--- src/rtl/mem_io_pkg.sv ---
// Shared constants for the memory/IO bridge: region codes, peripheral
// addresses and the timer state type, also used by processor test programs.
package mem_io_pkg;

    localparam logic [2:0] REG_RAM  = 3'd0;
    localparam logic [2:0] REG_LED  = 3'd1;
    localparam logic [2:0] REG_HEX  = 3'd2;
    localparam logic [2:0] REG_SW   = 3'd3;
    localparam logic [2:0] REG_TMR  = 3'd4;
    localparam logic [2:0] REG_NONE = 3'd7;

    localparam logic [15:0] ADDR_LEDR   = 16'h1000;
    localparam logic [15:0] ADDR_HEX    = 16'h2000;
    localparam logic [15:0] ADDR_SW     = 16'h3000;
    localparam logic [15:0] ADDR_TCOUNT = 16'h4000;
    localparam logic [15:0] ADDR_TSTAT  = 16'h4001;

    typedef enum logic [1:0] {
        TMR_IDLE    = 2'd0,
        TMR_RUN     = 2'd1,
        TMR_EXPIRED = 2'd2
    } tmr_state_t;

    // RAM owns the whole 0x0xxx page; peripherals decode their exact address.
    function automatic logic [2:0] decode_region(input logic [15:0] addr);
        logic [2:0] region_s;
        if (addr[15:12] == 4'h0) begin
            region_s = REG_RAM;
        end else if (addr == ADDR_LEDR) begin
            region_s = REG_LED;
        end else if (addr == ADDR_HEX) begin
            region_s = REG_HEX;
        end else if (addr == ADDR_SW) begin
            region_s = REG_SW;
        end else if ((addr == ADDR_TCOUNT) || (addr == ADDR_TSTAT)) begin
            region_s = REG_TMR;
        end else begin
            region_s = REG_NONE;
        end
        return region_s;
    endfunction

endpackage

--- src/rtl/mem_io_bridge_if.sv ---
// Processor-side bus of the bridge: registered address, write data, write
// enable, and the read data returned two cycles later.
interface mem_io_bridge_if;
    logic [15:0] ADDR;
    logic [15:0] DOUT;
    logic        W;
    logic [15:0] DIN;

    modport master (output ADDR, output DOUT, output W, input DIN);
    modport slave  (input ADDR, input DOUT, input W, output DIN);
endinterface

--- src/rtl/io_timer.sv ---
// Countdown timer: a CLK_DIV prescaler drives a 16-bit count down to zero,
// then a sticky expired flag holds until the next load.
module io_timer
    import mem_io_pkg::*;
#(
    parameter int CLK_DIV = 50000
) (
    input  logic        Clock,
    input  logic        Resetn,
    input  logic        load,
    input  logic [15:0] load_val,
    output logic [15:0] count,
    output logic        expired
);

    localparam int PW = $clog2(CLK_DIV);
    localparam logic [PW-1:0] PRESC_MAX = PW'(CLK_DIV - 1);

    tmr_state_t    state_r;
    logic [PW-1:0] presc_r;
    logic [15:0]   count_r;
    logic          expired_r;

    // Timer FSM; a load always wins over a coincident prescaler wrap.
    always_ff @(posedge Clock or negedge Resetn) begin
        if (!Resetn) begin
            state_r   <= TMR_IDLE;
            presc_r   <= '0;
            count_r   <= 16'd0;
            expired_r <= 1'b0;
        end else if (load) begin
            count_r   <= load_val;
            presc_r   <= '0;
            expired_r <= 1'b0;
            state_r   <= (load_val != 16'd0) ? TMR_RUN : TMR_IDLE;
        end else begin
            case (state_r)
                TMR_RUN: begin
                    if (presc_r == PRESC_MAX) begin
                        presc_r <= '0;
                        if (count_r <= 16'd1) begin
                            count_r   <= 16'd0;
                            expired_r <= 1'b1;
                            state_r   <= TMR_EXPIRED;
                        end else begin
                            count_r <= count_r - 16'd1;
                        end
                    end else begin
                        presc_r <= presc_r + PW'(1);
                    end
                end
                TMR_IDLE, TMR_EXPIRED: begin
                    presc_r <= '0;
                    count_r <= 16'd0;
                end
                default: begin
                    state_r   <= TMR_IDLE;
                    presc_r   <= '0;
                    count_r   <= 16'd0;
                    expired_r <= 1'b0;
                end
            endcase
        end
    end

    assign count   = count_r;
    assign expired = expired_r;

endmodule

--- src/rtl/mem_io_bridge.sv ---
// Memory/IO bridge: decodes the processor bus onto a synchronous RAM and the
// LED/HEX/SW/timer peripherals, returning read data with two-cycle latency.
module mem_io_bridge
    import mem_io_pkg::*;
#(
    parameter int RAM_AW  = 7,
    parameter int CLK_DIV = 50000
) (
    input  logic              Clock,
    input  logic              Resetn,
    mem_io_bridge_if.slave    bus,
    output logic [RAM_AW-1:0] ram_addr,
    output logic [15:0]       ram_wdata,
    output logic              ram_we,
    input  logic [15:0]       ram_rdata,
    input  logic [9:0]        SW,
    output logic [9:0]        LEDR,
    output logic [15:0]       hex_val,
    output logic              timer_expired
);

    logic [2:0]  region_s;
    logic [15:0] periph_rdata_s;
    logic        tmr_load_s;
    logic [15:0] tmr_count_s;
    logic        tmr_expired_s;
    logic [9:0]  led_r;
    logic [15:0] hex_r;
    logic        ram_sel_r;
    logic [15:0] periph_r;
    logic [15:0] din_r;

    assign region_s   = decode_region(bus.ADDR);
    assign ram_addr   = bus.ADDR[RAM_AW-1:0];
    assign ram_wdata  = bus.DOUT;
    assign ram_we     = bus.W && (region_s == REG_RAM);
    assign tmr_load_s = bus.W && (bus.ADDR == ADDR_TCOUNT);

    io_timer #(.CLK_DIV(CLK_DIV)) u_timer (
        .Clock    (Clock),
        .Resetn   (Resetn),
        .load     (tmr_load_s),
        .load_val (bus.DOUT),
        .count    (tmr_count_s),
        .expired  (tmr_expired_s)
    );

    // Peripheral read mux, sampled by stage 1 of the read pipeline.
    always_comb begin
        periph_rdata_s = 16'h0000;
        case (region_s)
            REG_LED: periph_rdata_s = {6'd0, led_r};
            REG_HEX: periph_rdata_s = hex_r;
            REG_SW:  periph_rdata_s = {6'd0, SW};
            REG_TMR: begin
                if (bus.ADDR[0]) begin
                    periph_rdata_s = {15'd0, tmr_expired_s};
                end else begin
                    periph_rdata_s = tmr_count_s;
                end
            end
            default: periph_rdata_s = 16'h0000;
        endcase
    end

    // LED and HEX registers; repeated writes simply overwrite.
    always_ff @(posedge Clock or negedge Resetn) begin
        if (!Resetn) begin
            led_r <= 10'd0;
            hex_r <= 16'h0000;
        end else begin
            if (bus.W && (region_s == REG_LED)) begin
                led_r <= bus.DOUT[9:0];
            end
            if (bus.W && (region_s == REG_HEX)) begin
                hex_r <= bus.DOUT;
            end
        end
    end

    // Two-stage read pipeline aligned with the RAM's one-cycle read.
    always_ff @(posedge Clock or negedge Resetn) begin
        if (!Resetn) begin
            ram_sel_r <= 1'b0;
            periph_r  <= 16'h0000;
            din_r     <= 16'h0000;
        end else begin
            ram_sel_r <= (region_s == REG_RAM);
            periph_r  <= periph_rdata_s;
            din_r     <= ram_sel_r ? ram_rdata : periph_r;
        end
    end

    assign bus.DIN       = din_r;
    assign LEDR          = led_r;
    assign hex_val       = hex_r;
    assign timer_expired = tmr_expired_s;

endmodule

--- src/flat_wrapper.sv ---
// flat-port wrapper written by rule: the top's interface ports become plain ports
module mem_io_bridge_flat import mem_io_pkg::*;
#(
    parameter int RAM_AW  = 7,
    parameter int CLK_DIV = 50000
)
  (Clock, Resetn, ram_addr, ram_wdata, ram_we, ram_rdata, SW, LEDR, hex_val, timer_expired, bus_ADDR, bus_DOUT, bus_W, bus_DIN);
  mem_io_bridge_if bus_i ();
  input  logic Clock;
  input  logic Resetn;
  output logic [RAM_AW-1:0] ram_addr;
  output logic [15:0] ram_wdata;
  output logic ram_we;
  input  logic [15:0] ram_rdata;
  input  logic [9:0] SW;
  output logic [9:0] LEDR;
  output logic [15:0] hex_val;
  output logic timer_expired;
  input wire logic [$bits(bus_i.ADDR)-1:0] bus_ADDR;
  input wire logic [$bits(bus_i.DOUT)-1:0] bus_DOUT;
  input wire logic [$bits(bus_i.W)-1:0] bus_W;
  output wire logic [$bits(bus_i.DIN)-1:0] bus_DIN;
  assign bus_i.ADDR = bus_ADDR;
  assign bus_i.DOUT = bus_DOUT;
  assign bus_i.W = bus_W;
  assign bus_DIN = bus_i.DIN;
  mem_io_bridge #(.RAM_AW(RAM_AW), .CLK_DIV(CLK_DIV)) u_core (.Clock(Clock), .Resetn(Resetn), .bus(bus_i), .ram_addr(ram_addr), .ram_wdata(ram_wdata), .ram_we(ram_we), .ram_rdata(ram_rdata), .SW(SW), .LEDR(LEDR), .hex_val(hex_val), .timer_expired(timer_expired));
endmodule
--- config.mk ---
export PLATFORM = asap7
export DESIGN_NAME = mem_io_bridge_flat
export DESIGN_NICKNAME = d
export VERILOG_FILES = /design/src/rtl/mem_io_pkg.sv /design/src/rtl/mem_io_bridge_if.sv /design/src/rtl/io_timer.sv /design/src/rtl/mem_io_bridge.sv /design/src/flat_wrapper.sv
export SDC_FILE = /design/constraint.sdc
export NUM_CORES = 1
export LEC_CHECK = 0
export BUFFER_PORTS_ARGS = -buffer_cell BUFx2_ASAP7_75t_R
export CORE_MARGIN = 1
export CORE_UTILIZATION = 50
export CORNER = TC
export DETAILED_ROUTE_END_ITERATION = 12
export PLACE_DENSITY = 0.79
export SLEW_MARGIN = 20
export SYNTH_ARGS = -nofsm -noshare
export SYNTH_HDL_FRONTEND = slang
export SYNTH_SLANG_ARGS = --single-unit
--- constraint.sdc ---
# times in ps, capacitances in fF
create_clock -name Clock -period 310 [get_ports Clock]
set_input_delay 62 -clock Clock [delete_from_list [all_inputs] [get_ports Clock]]
set_output_delay 62 -clock Clock [all_outputs]
set_load 0.5 [all_outputs]
-- Word level (Yosys, flattened, before mapping)
Cells that the tools add are included.
- input port bits: 61
- flip-flop bits (word level): 94
- output and inout port bits: 67
- word-level logic and storage cells: 62
- reductions and logical operators: 11
- add/sub/neg operators: 2
- equality and inequality tests: 15
- magnitude comparators: 1
- muxes and demuxes: 24
- operators by type and width (operator ; number):
    2-to-1 mux 16 bit ; 9
    case mux 16 bit (4 select lines) ; 1
    equality test 16 x 14 -> 1 bit, second input constant ; 2
    equality test 16 x 15 -> 1 bit, second input constant ; 2
    adder 16 x 1 -> 16 bit, second input constant ; 1
    equality test 16 x 13 -> 1 bit, second input constant ; 1
    equality test 16 bit, second input constant ; 1
    less-or-equal comparator 16 x 1 -> 1 bit, second input constant ; 1
    nonzero test 16 bit ; 1
    subtractor 16 x 1 -> 16 bit, second input constant ; 1
    2-to-1 mux 3 bit ; 4
    2-to-1 mux 2 bit ; 4
    equality test 3 x 2 -> 1 bit, second input constant ; 2
    != test 3 x 2 -> 1 bit, second input constant ; 2
    logical AND 1 bit ; 4
    zero test 4 bit ; 1
    2-to-1 mux 1 bit ; 4
    case mux 2 bit (2 select lines) ; 1
    equality test 3 x 1 -> 1 bit, second input constant ; 1
    equality test 3 bit, second input constant ; 1
    zero test 3 bit ; 1
    AND reduction 3 bit ; 1
    equality test 2 x 1 -> 1 bit, second input constant ; 1
    equality test 2 bit, second input constant ; 1
    5 further kinds ; 5

-- Logic depth before layout (Yosys ltp)
Gate-level depths: netlist of run 1.
- depth in word-level cells: 9
- depth in mapped cells: 8
- gate-level depth less buffers: 6

-- Modules after synthesis
Synthesis of run 1 repeated with hierarchy kept, for this count alone.
- cell total of the unflattened synthesis: 494
- area total of the unflattened synthesis: 72.463 um^2
- modules (own cells, without submodules) (module ; area each (um^2) ; instances ; cells an instance):
    mem_io_bridge ; 43.098 ; 1 ; 287
    io_timer ; 29.364 ; 1 ; 207

-- Worst setup path after synthesis of run 1
Ideal clock, no wire load.
- kind: input -> register
- from: input bus_ADDR[0]
- to: register u_core.hex_r[13] (netlist: u_core.hex_val[13])
- buffers on the path: 1
- setup slack: -20.1 ps
- library setup time: 18.8 ps
- arrival time: 311.4 ps
- stages: 7
- cells stage by stage: OR5x1 -> OR3x1 -> OR4x1 -> OR3x2 -> BUFx6f -> NAND2x1 -> OA21x2
- longest elaborated chain between the ends: 9
- elaborated cells on any way between the ends: 13
- classes of those cells: eq/ne (6); mux (5); reduce/logical (2)
- RTL lines (what ; line ; text):
    start, declared ; flat_wrapper.sv:19 ; input wire logic [$bits(bus_i.ADDR)-1:0] bus_ADDR;
    equality test 16 x 15 -> 1 bit ; mem_io_pkg.sv:35 ; end else if ((addr == ADDR_TCOUNT) || (addr == ADDR_TSTAT)) begin
    logical OR 1 bit ; mem_io_pkg.sv:35 ;
    2-to-1 mux 2 bit ; mem_io_pkg.sv:35 ;
    2-to-1 mux 3 bit ; mem_io_pkg.sv:33 ; end else if (addr == ADDR_SW) begin
    2-to-1 mux 3 bit ; mem_io_pkg.sv:31 ; end else if (addr == ADDR_HEX) begin
    2-to-1 mux 3 bit (*) ; mem_io_pkg.sv:29 ; end else if (addr == ADDR_LEDR) begin
    2-to-1 mux 3 bit (*) ; mem_io_pkg.sv:27 ; if (addr[15:12] == 4'h0) begin
    equality test 3 x 2 -> 1 bit (*) ; mem_io_bridge.sv:75 ; if (bus.W && (region_s == REG_HEX)) begin
    logical AND 1 bit (*) ; mem_io_bridge.sv:75 ;
    end signal, assigned ; mem_io_bridge.sv:76 ; hex_r <= bus.DOUT;
    end, declared ; mem_io_bridge.sv:28 ; logic [15:0] hex_r;
Every way passes the cells marked *; elsewhere a longest branch is shown, timed or not.
A chain may end at the register's enable or synchronous reset.

-- Worst setup path in the final report of run 1
- from: register u_core.u_timer.presc_r[0]
- to: register u_core.u_timer.presc_r[10]
- longest elaborated chain between the ends: 4
- elaborated cells on any way between the ends: 5
- classes of those cells: add/sub (1); eq/ne (1); mux (3)
- RTL lines (what ; line ; text):
    start, declared ; io_timer.sv:20 ; logic [PW-1:0] presc_r;
    start signal, assigned ; io_timer.sv:49 ; presc_r <= presc_r + PW'(1);
    adder 16 x 1 -> 16 bit or equality test 16 bit (tied branches) ; io_timer.sv:49, io_timer.sv:39 ;
    2-to-1 mux 16 bit (*) ; io_timer.sv:39 ; if (presc_r == PRESC_MAX) begin
    2-to-1 mux 16 bit (*) ; io_timer.sv:37 ; case (state_r)
    2-to-1 mux 16 bit (*) ; io_timer.sv:31 ; end else if (load) begin
Marks and branches as above.

==> reports/results.tsv, run 1 <==
metric	value	unit
non-filler cells, final	799	
FMAX	3300	MHz
Worst-path clk slew	27	ps
Root Driver	BUFx4	
CTS tree	built	
num rows	43	
final wirelength	1510	um
Hold Path End	u_core.bus.DIN[13]$_DFF_PN0_	
I/O Buffers	127	
Seq/Total Area, Yosys	51.1	%
Hold Buf Count CTS	0	
Die H	13.7	um
Area growth syn-to-layout	28.7	%
share of layout cells above drive strength 1	36.9	%
Slew HR	56.8	%
outcome	complete, no violations	
critical path endpoint category	register	
critical path class	reg2reg	
diode count	0	
endpoints failing hold	0	
Setup crit start	u_core.u_timer.presc_r[0]$_DFF_PN0_	
worst-skew pair later-pin latency	66	ps
commonest non-fill, non-tap cell in the layout	BUFx2	
total clock sinks	93	
post-layout net count	769	
#FFs+latches synth	93	
Overall Global Routing Usage	9.83	%
data required time of the worst path	359	ps
Final Cell Area	88.8	um2
Min-Delay Path Class	in2reg	
Mapped Area	69.0	um2
Initial DRT Pass Iterations	4	
# H-tree levels	3	
Tot Pwr	484	uW
DRT antenna net count	0	
Mapped Cells	463	
pin count of the biggest net entering global routing	46	
crit-path max FO	4	
Final Max Slew Viols	0	
Yosys cell types	30	
routed len/inst	1.88	um
leakage	0.0766	uW
period utilization	97.7	%
HPWL Detailed	1210	um
maxcap violations	0	
drc violations	0	
Pwr Density	5450	mW/mm2
Initial Util	50.7	%
hold path depth	3	
CP Launch Type	register	
RD Place Congestion	0.564	
dpl cells	778	
vias in the first global route	4921	
Setup-failing EPs final	0	
Via density	6.64	
TNS Setup	0	ps
RSZ-0062 raised after global routing	false	
Period minus WS final	303	ps
reg2reg start	u_core.u_timer.presc_r[0]$_DFF_PN0_	
Worst Reg-to-Reg Cells	6	
crit path DAT	351	ps
most frequent cells in the layout	BUFx2 (127), DFFASRHQNx1 (93), TIEHIx1 (93)	
worst reg2reg endpoint	u_core.u_timer.presc_r[10]$_DFF_PN0_	
initial drt markers	128	
skew final	4.67	ps
global route total overflow	0	
Total Die Area	189	um2
Worst VDD drop	0.00375	V
first-pass GRT wire length	2410	um
Clock Path Buffers	2	
Reg2Reg Setup Slack	7	ps
Mean Syn Cell Area	0.149	um2
# IOs	128	
DP Area	86.5	um2
total CTS buffers	9	
Die Wd	13.7	um
hold_sp	ram_rdata[13]	
Core ar.	136	um2
Worst Max-Slew Pin Slew	138	ps
Synth Warn #	1	
total number of vias	5303	
[worst max-delay path, stage by stage, from the launching register on]
cell and delay (ps):
DFFASRHQNx1 68, OR5x1 61, OR3x1 38, OR3x1 35, OR2x2 30, XOR2x2 34
AND2x2 19
[sequential cells by signal, indices dropped and copies added (netlist names)]
register                flops
u_core.hex_val             16
u_core.LEDR                10
u_core.bus.DIN             16
u_core.u_timer.state_r      2
u_core.periph_r            16
u_core.u_timer.count       16
u_core.ram_sel_r            1
u_core.u_timer.presc_r     16
[cell type report]
class / count / area [um2]
Timing Repair Buffer: 184 / 14.7
Clock inverter: 4 / 0.365
Tie cell: 93 / 4.07
Multi-Input combinational cell: 267 / 27.8
Tap cell: 86 / 2.51
Inverter: 60 / 2.62
Sequential cell: 93 / 35.3
Clock buffer: 12 / 1.37
Fill cell: 704 / 47.3
[cell families after synthesis]
group | synth area share [%]
AOI/OAI and AO/OA | 19.6
xor gates and xnor gates | 0.951
buffers and inverters | 8.52
DFF | 51.1
other | 0.0634
and+or+nand+nor | 19.8
[worst max path at each step]
stage                                                 endpoint  cells past startpoint
after floorplan                 u_core.hex_val[13]$_DFFE_PN0P_                      7
after global placement          u_core.hex_val[14]$_DFFE_PN0P_                      8
after detailed placement         u_core.hex_val[1]$_DFFE_PN0P_                      8
after CTS                  u_core.u_timer.count[3]$_DFFE_PN0P_                      7
after global routing      u_core.u_timer.presc_r[10]$_DFF_PN0_                      6
final                     u_core.u_timer.presc_r[10]$_DFF_PN0_                      6
[timing repair]
action / CTS / global route
endpoints found under the setup margin: 5 / 9
gates resized for setup: 0 / 2
pin swaps: 1 / 3
setup buffers: 3 / 2
[per-layer routing]
layer | routed length (um) | global-route usage, % | up-vias
M1 | - | - | 1964
M2 | 518 | 22.4 | 2824
M3 | 732 | 19.4 | 433
M4 | 184 | 2.64 | 82
M5 | 70 | 3.98 | 0
M6 | 0 | 0 | 0
M7 | 0 | 0 | -
[power breakdown]
part / internal [uW] / switching [uW] / total (uW)
clock network: 86.4 / 120 / 207
registers: 226 / 0.523 / 227
logic: 20.2 / 30.0 / 50.2
[synthesized netlist by cell type, drive strengths merged]
| cell type | number | share of area (%) |
|---|---|---|
| AO211 | 1 | 0.34 |
| AND3 | 19 | 2.4 |
| DFFASRHQN | 93 | 51 |
| OAI22 | 16 | 3.4 |
| OR3 | 11 | 1.4 |
| NOR2 | 18 | 2.3 |
| NOR3 | 2 | 0.46 |
| OR4 | 10 | 1.5 |
| OA21 | 32 | 4.7 |
| AO21 | 20 | 2.5 |
| TIEHI | 1 | 0.063 |
| AND4 | 12 | 1.8 |
| AO22 | 2 | 0.38 |
| AND2 | 13 | 1.6 |
| XOR2 | 3 | 0.70 |
| NAND2 | 45 | 5.7 |
| BUF | 42 | 4.7 |
| AOI211 | 1 | 0.25 |
| AO32 | 7 | 1.2 |
| INV | 60 | 3.8 |
| OR5 | 5 | 0.85 |
| AOI21 | 7 | 1.2 |
| XNOR2 | 1 | 0.25 |
| AND5 | 2 | 0.34 |
| OR2 | 11 | 1.4 |
| OAI21 | 12 | 2.0 |
| AO221 | 17 | 3.6 |
[stage by stage]
step | setup WS, ps | utilization [%] | hold slack [ps]
after global routing | 0.286 | 65.2 | 7.23
after global placement | -27.5 | 63.6 | 51.8
final | 7.26 | 65.2 | 10.9
after CTS | 0.489 | 65.1 | 9.08
after floorplan | -16.4 | - | 40.8
after detailed placement | -33.8 | 63.6 | 52.3
Note: power is estimated with default switching activity, not from simulation.
==> run 2, diff against run 1 <==
ABC_AREA = 1   (was default)
CORE_UTILIZATION = 51   (was 50)
PLACE_DENSITY = 0.78   (was 0.79)
SETUP_SLACK_MARGIN = 40.0   (was default)
==> reports/results.tsv, run 2 <==
metric	value	unit	change
outcome	complete, no violations		unchanged
critical path class	reg2reg		unchanged
Setup-failing EPs final	0		unchanged
# H-tree levels	3		unchanged
drc violations	0		unchanged
Net Sw Frac	32.7	%	was 31.2%
multi-input logic area	42.5	um2	was 27.8 um2
I/O Buffers	127		unchanged
Area growth syn-to-layout	21.9	%	was 28.7%
Worst VDD drop	0.00207	V	was 0.00375 V
Clock Path Buffers	2		unchanged
post-place setup slack	7.87	ps	was -33.8 ps
Hold Buf Count CTS	0		unchanged
crit-path max FO	11		was 4
Worst Reg-to-Reg Cells	8		was 6
Root Driver	BUFx4		unchanged
crit path DAT	311	ps	was 351 ps
Slew HR	62.0	%	was 56.8%
#FFs+latches synth	93		unchanged
TNS Setup	0	ps	unchanged
Overall Global Routing Usage	9.78	%	was 9.83%
Initial DRT Pass Iterations	4		unchanged
final wirelength	1770	um	was 1510 um
maxcap violations	0		unchanged
critical path endpoint category	register		unchanged
Register Area	35.3	um2	unchanged
Reg2Reg Setup Slack	46	ps	was 7 ps
Die H	15.0	um	was 13.7 um
Initial Util	52.5	%	was 50.7%
sequential share of power	42.7	%	was 46.9%
most frequent cell after synthesis	INVx1		was DFFASRHQNx1
top_reg_cell synth	DFFASRHQNx1		unchanged
period utilization	85.1	%	was 97.7%
Worst-path clk slew	28	ps	was 27 ps
leakage	0.0874	uW	was 0.0766 uW
commonest non-fill, non-tap cell in the layout	BUFx2		unchanged
Worst Max-Slew Pin Slew	122	ps	was 138 ps
routed len/inst	1.87	um	was 1.88 um
CTS tree	built		unchanged
Synth Warn #	1		unchanged
pin count of the biggest net entering global routing	36		was 46
Mean Syn Cell Area	0.139	um2	was 0.149 um2
total CTS buffers	9		unchanged
worst reg2reg endpoint	u_core.u_timer.count[9]$_DFFE_PN0P_		was u_core.u_timer.presc_r[10]$_DFF_PN0_
Via density	6.49		was 6.64
Total Die Area	224	um2	was 189 um2
num rows	47		was 43
Core ar.	164	um2	was 136 um2
HPWL Detailed	1400	um	was 1210 um
cell taking the most area after synthesis	DFFASRHQNx1		unchanged
first-pass GRT wire length	2840	um	was 2410 um
most frequent cells in the layout	BUFx2 (127), INVx1 (95), DFFASRHQNx1 (93), TIEHIx1 (93), NAND2x1 (79)		was BUFx2 (127), DFFASRHQNx1 (93), TIEHIx1 (93)
FMAX	3790	MHz	was 3300 MHz
diode count	0		unchanged
worst-skew pair later-pin latency	66	ps	about the same
Yosys cell types	30		unchanged
vias in the first global route	5780		was 4921
Synth area leaders	DFFASRHQNx1 (41%), NAND2x1 (8.2%), NOR2x1 (7.6%)		was DFFASRHQNx1 (51%), NAND2x1 (5.7%), OA21x2 (4.7%)
ys async rst share	100	%	unchanged
post-layout net count	911		was 769
RSZ-0062 raised after global routing	true		was false
share of layout cells above drive strength 1	29.7	%	was 36.9%
skew final	4.99	ps	was 4.67 ps
# IOs	128		unchanged
Mapped Area	86.0	um2	was 69.0 um2
share of the synthesized area in the top cell type	41.0	%	was 51.1%
Gate power share	13.0	%	was 10.4%
clock power share	44.2	%	was 42.8%
Seq/Total Area, Yosys	41.0	%	was 51.1%
Final Max Slew Viols	0		unchanged
global route total overflow	0		unchanged
end point of the critical path	u_core.u_timer.count[9]$_DFFE_PN0P_		was u_core.u_timer.presc_r[10]$_DFF_PN0_
Period minus WS final	264	ps	was 303 ps
setup ws final	46.3	ps	was 7.26 ps
RD Place Congestion	0.576		was 0.564
Setup crit start	u_core.u_timer.count[6]$_DFFE_PN0P_		was u_core.u_timer.presc_r[0]$_DFF_PN0_
total clock sinks	93		unchanged
data required time of the worst path	357	ps	was 359 ps
DRT antenna net count	0		unchanged
Filler Cell Count	832		was 704
Pwr Density	4620	mW/mm2	was 5450 mW/mm2
reg2reg start	u_core.u_timer.count[6]$_DFFE_PN0P_		was u_core.u_timer.presc_r[0]$_DFF_PN0_
Die Wd	15.0	um	was 13.7 um
Mapped Cells	620		was 463
Min-Delay Path Class	in2async		was in2reg
Post-synth top cells	INVx1 (96), DFFASRHQNx1 (93), NAND2x1 (81)		was DFFASRHQNx1 (93), INVx1 (60), NAND2x1 (45)
CP Launch Type	register		unchanged
P_int	326	uW	was 333 uW
endpoints failing hold	0		unchanged
Net Switching	158	uW	was 151 uW
total number of vias	6157		was 5303
initial drt markers	132		was 128
==> run 2: cell count changes after synthesis, moves of 11 or more <==
cell | previous run | this run
AND4x1 | 12 | 1
AO21x1 | 20 | 4
AO221x1 | 17 | 0
AOI22x1 | 0 | 15
INVx1 | 60 | 96
NAND2x1 | 45 | 81
NAND3x1 | 0 | 39
NOR2x1 | 18 | 75
OA21x2 | 32 | 19
OAI21x1 | 12 | 53
==> run 2: power by group through the flow <==
stage | clock [uW] | combinational, uW | sequential [uW]
after global placement | 0 | 62.1 | 214
final | 214 | 63.2 | 207
after global routing | 224 | 67.1 | 207
after CTS | 215 | 62.9 | 207
after detailed placement | 0 | 62.7 | 214
after floorplan | 0 | 29.6 | 214
==> run 2: layout make-up <==
type | count | area share, %
clock buffers | 13 | 1.50
clock inverters | 2 | 0.167
inverters | 99 | 4.20
multi-input cells | 381 | 40.6
flip-flops and latches | 93 | 33.7
well taps | 94 | 2.62
tie cells | 93 | 3.88
repair buffers | 173 | 13.4
==> run 2: metal layers <==
metal	vias up	routed length, um	track usage, %
M7	-	0	0
M6	0	0	0
M3	392	881	19.9
M2	3401	638	22.5
M1	2297	-	-
M5	0	64	3.04
M4	67	185	2.45
==> run 2: repair_timing <==
item                                    4_1_cts  5_1_grt
endpoints found under the setup margin       16       23
setup buffers                                 8       13
gates resized for setup                       1        3
pin swaps                                     0        5
==> run 2: per-stage QoR <==
step	instances	total power (uW)	utilization, %	hold slack [ps]	area (um2)
floorplan	712	244	-	40.8	90.3
global placement	912	276	61.6	54.9	101
detailed placement	912	277	61.6	55.7	101
CTS	935	484	63.2	4.81	103
global route	948	498	64.0	2.19	105
finish	948	484	64.0	0.787	105
==> run 2: worst max-delay path: stages, from the launching register on <==
cell and delay (ps):
DFFASRHQNx1 75, NAND2x2 27, NOR2x2 24, NAND2x1 19, NOR3x1 23, NOR2x2 19
BUFx6f 28, NAND2x1 13, AOI21x1 12
==> run 2: kinds of logic (layout without fill, tap and decap cells) <==
group | Yosys count | count (layout) | synth area share, %
other | 1 | 93 | 0.0509
xor gates and xnor gates | 12 | 12 | 2.24
buffers and inverters | 145 | 287 | 9.94
and+or+nand+nor | 255 | 255 | 31.0
DFF | 93 | 93 | 41.0
AOI/OAI and AO/OA | 114 | 114 | 15.7
==> run 2: worst min path at each step <==
stage                                         startpoint                             end  cells past startpoint
after floorplan                                   Resetn      u_core.LEDR[0]$_DFFE_PN0P_                      0
after global placement    u_core.hex_val[11]$_DFFE_PN0P_   u_core.periph_r[11]$_DFF_PN0_                      1
after detailed placement  u_core.hex_val[11]$_DFFE_PN0P_   u_core.periph_r[11]$_DFF_PN0_                      1
after CTS                                         Resetn   u_core.periph_r[12]$_DFF_PN0_                      1
after global routing                              Resetn  u_core.hex_val[15]$_DFFE_PN0P_                      1
final                                             Resetn  u_core.hex_val[15]$_DFFE_PN0P_                      1
==> run 3, diff against run 2 <==
MAX_ROUTING_LAYER = M5   (was default)
PLACE_DENSITY = 0.77   (was 0.78)
==> reports/results.tsv, run 3 (synthesis gave the netlist of run 2 again) <==
metric	value	unit	change
outcome	complete, no violations		unchanged
post-place setup slack	20.3	ps	was 7.87 ps
diode count	0		unchanged
setup ws final	46.1	ps	was 46.3 ps
Hold Buf Count CTS	0		unchanged
vias in the first global route	5575		was 5780
Worst Max-Slew Pin Slew	212	ps	was 122 ps
Min-Delay Path Class	in2async		unchanged
Overall Global Routing Usage	12.8	%	was 9.78%
Initial DRT Pass Iterations	4		unchanged
CP max-delay cell	DFFASRHQNx1		unchanged
skew final	5.50	ps	was 4.99 ps
I/O Buffers	127		unchanged
Die Wd	15.0	um	unchanged
RD Place Congestion	0.621		was 0.576
drc violations	0		unchanged
total clock sinks	93		unchanged
Clock Path Buffers	2		unchanged
Filler Cell Count	832		unchanged
post-layout net count	905		was 911
maxcap violations	0		unchanged
most used cell, CP	NAND2x2		
critical path class	reg2reg		unchanged
Worst-path clk slew	27	ps	was 28 ps
# H-tree levels	3		unchanged
crit-path max FO	5		was 11
Total Die Area	224	um2	unchanged
CP peak stage delay	74	ps	was 75 ps
TNS Setup	0	ps	unchanged
CP Launch Type	register		unchanged
FMAX	3790	MHz	about the same
Root Driver	BUFx4		unchanged
Worst VDD drop	0.00238	V	was 0.00207 V
Tot Pwr	480	uW	was 484 uW
final wirelength	1770	um	about the same
DRT antenna net count	0		unchanged
total number of vias	5956		was 6157
endpoints failing hold	0		unchanged
Initial Util	52.5	%	unchanged
Setup-failing EPs final	0		unchanged
num rows	47		unchanged
Slew HR	33.9	%	was 62.0%
share of layout cells above drive strength 1	29.2	%	was 29.7%
worst-skew pair later-pin latency	66	ps	about the same
routed len/inst	1.88	um	was 1.87 um
Final Max Slew Viols	0		unchanged
Die H	15.0	um	unchanged
Area growth syn-to-layout	21.1	%	was 21.9%
Period minus WS final	264	ps	about the same
data required time of the worst path	357	ps	about the same
HPWL Detailed	1390	um	was 1400 um
first-pass GRT wire length	2830	um	was 2840 um
# IOs	128		unchanged
pin count of the biggest net entering global routing	94		was 36
initial drt markers	144		was 132
Worst path top cell family by delay	simple AND/OR/NAND/NOR gates		unchanged
global route total overflow	0		unchanged
leakage	0.0862	uW	was 0.0874 uW
CTS tree	built		unchanged
critical path endpoint category	register		unchanged
most frequent cells in the layout	BUFx2 (126), INVx1 (95), DFFASRHQNx1 (93), TIEHIx1 (93), NAND2x1 (79)		was BUFx2 (127), INVx1 (95), DFFASRHQNx1 (93), TIEHIx1 (93), NAND2x1 (79)
period utilization	85.1	%	about the same
Via density	6.33		was 6.49
crit-path cells	NAND2x2, NOR2x2, NAND2x2, NOR2x1, XOR2x2, NAND2x1, AOI21x1		was NAND2x2, NOR2x2, NAND2x1, NOR3x1, NOR2x2, BUFx6f, NAND2x1, AOI21x1
total CTS buffers	9		unchanged
crit path DAT	311	ps	about the same
commonest non-fill, non-tap cell in the layout	BUFx2		unchanged
Core ar.	164	um2	unchanged
dpl cells	911		was 912
non-filler cells, final	941		was 948
RSZ-0062 raised after global routing	true		unchanged
Min Hold Slack	11.8	ps	was 0.787 ps
Pwr Density	4620	mW/mm2	about the same
Bufs and invs on worst path	0		was 1
-- run 3: cell count changes in the layout (fill, tap and decap cells not counted) --
cell / before / now
BUFx3: 37 / 33
BUFx6f: 9 / 5
INVx3: 2 / 0
INVx4: 0 / 2
BUFx10: 2 / 3
BUFx2: 127 / 126
BUFx4f: 0 / 1
-- run 3: final timing paths --
path | from | endpoint | slack (ps) | depth (start not counted)
min in group Clock | ram_rdata[10] | u_core.bus.DIN[10]$_DFF_PN0_ | 13 | 2
setup / recovery | u_core.u_timer.count[0]$_DFFE_PN0P_ | u_core.u_timer.count[13]$_DFFE_PN0P_ | 46 | 7
setup reg to reg | u_core.u_timer.count[0]$_DFFE_PN0P_ | u_core.u_timer.count[13]$_DFFE_PN0P_ | 46 | 7
max in group asynchronous | Resetn | u_core.u_timer.presc_r[13]$_DFF_PN0_ | 228 | 2
hold reg to reg | u_core.hex_val[12]$_DFFE_PN0P_ | u_core.periph_r[12]$_DFF_PN0_ | 54 | 1
hold / removal | Resetn | u_core.periph_r[14]$_DFF_PN0_ | 12 | 2
-- run 3: routing by layer --
metal,GRT usage (%),part of all wire (%),routed length [um],up-vias
M4,2.13,10,180,65
M6,-,0,0,0
M7,-,0,0,-
M3,19.7,49,874,385
M5,3.07,3.6,64,0
M1,-,-,-,2284
M2,23.2,37,647,3222
-- run 3: area by class of cell --
type	instances	area [um2]	share of cell area, %
Clock inverter	2	0.190	0.182
Tie cell	93	4.07	3.91
Inverter	99	4.42	4.24
Tap cell	94	2.74	2.63
Sequential cell	93	35.3	33.9
Multi-Input combinational cell	381	42.5	40.9
Clock buffer	12	1.50	1.44
Timing Repair Buffer	167	13.4	12.9
-- run 3: metrics by stage --
step	area, um2	utilization, %
3_3_place_gp	101	61.5
4_1_cts	103	63.0
5_1_grt	104	63.6
6_report	104	63.6
2_1_floorplan	90.3	-
3_5_place_dp	101	61.5
-- run 3: timing repair --
item	CTS	global route
gates cloned	0	0
endpoints found under the setup margin	17	25
resized for setup	2	5
pin swaps	2	7
setup buffers	9	7
-- run 3: where the power goes --
part	leakage (uW)	switching, uW	internal [uW]
sequential	0.0138	0.605	206
combinational	0.0702	40.2	22.0
clock	0.00216	117	93.8
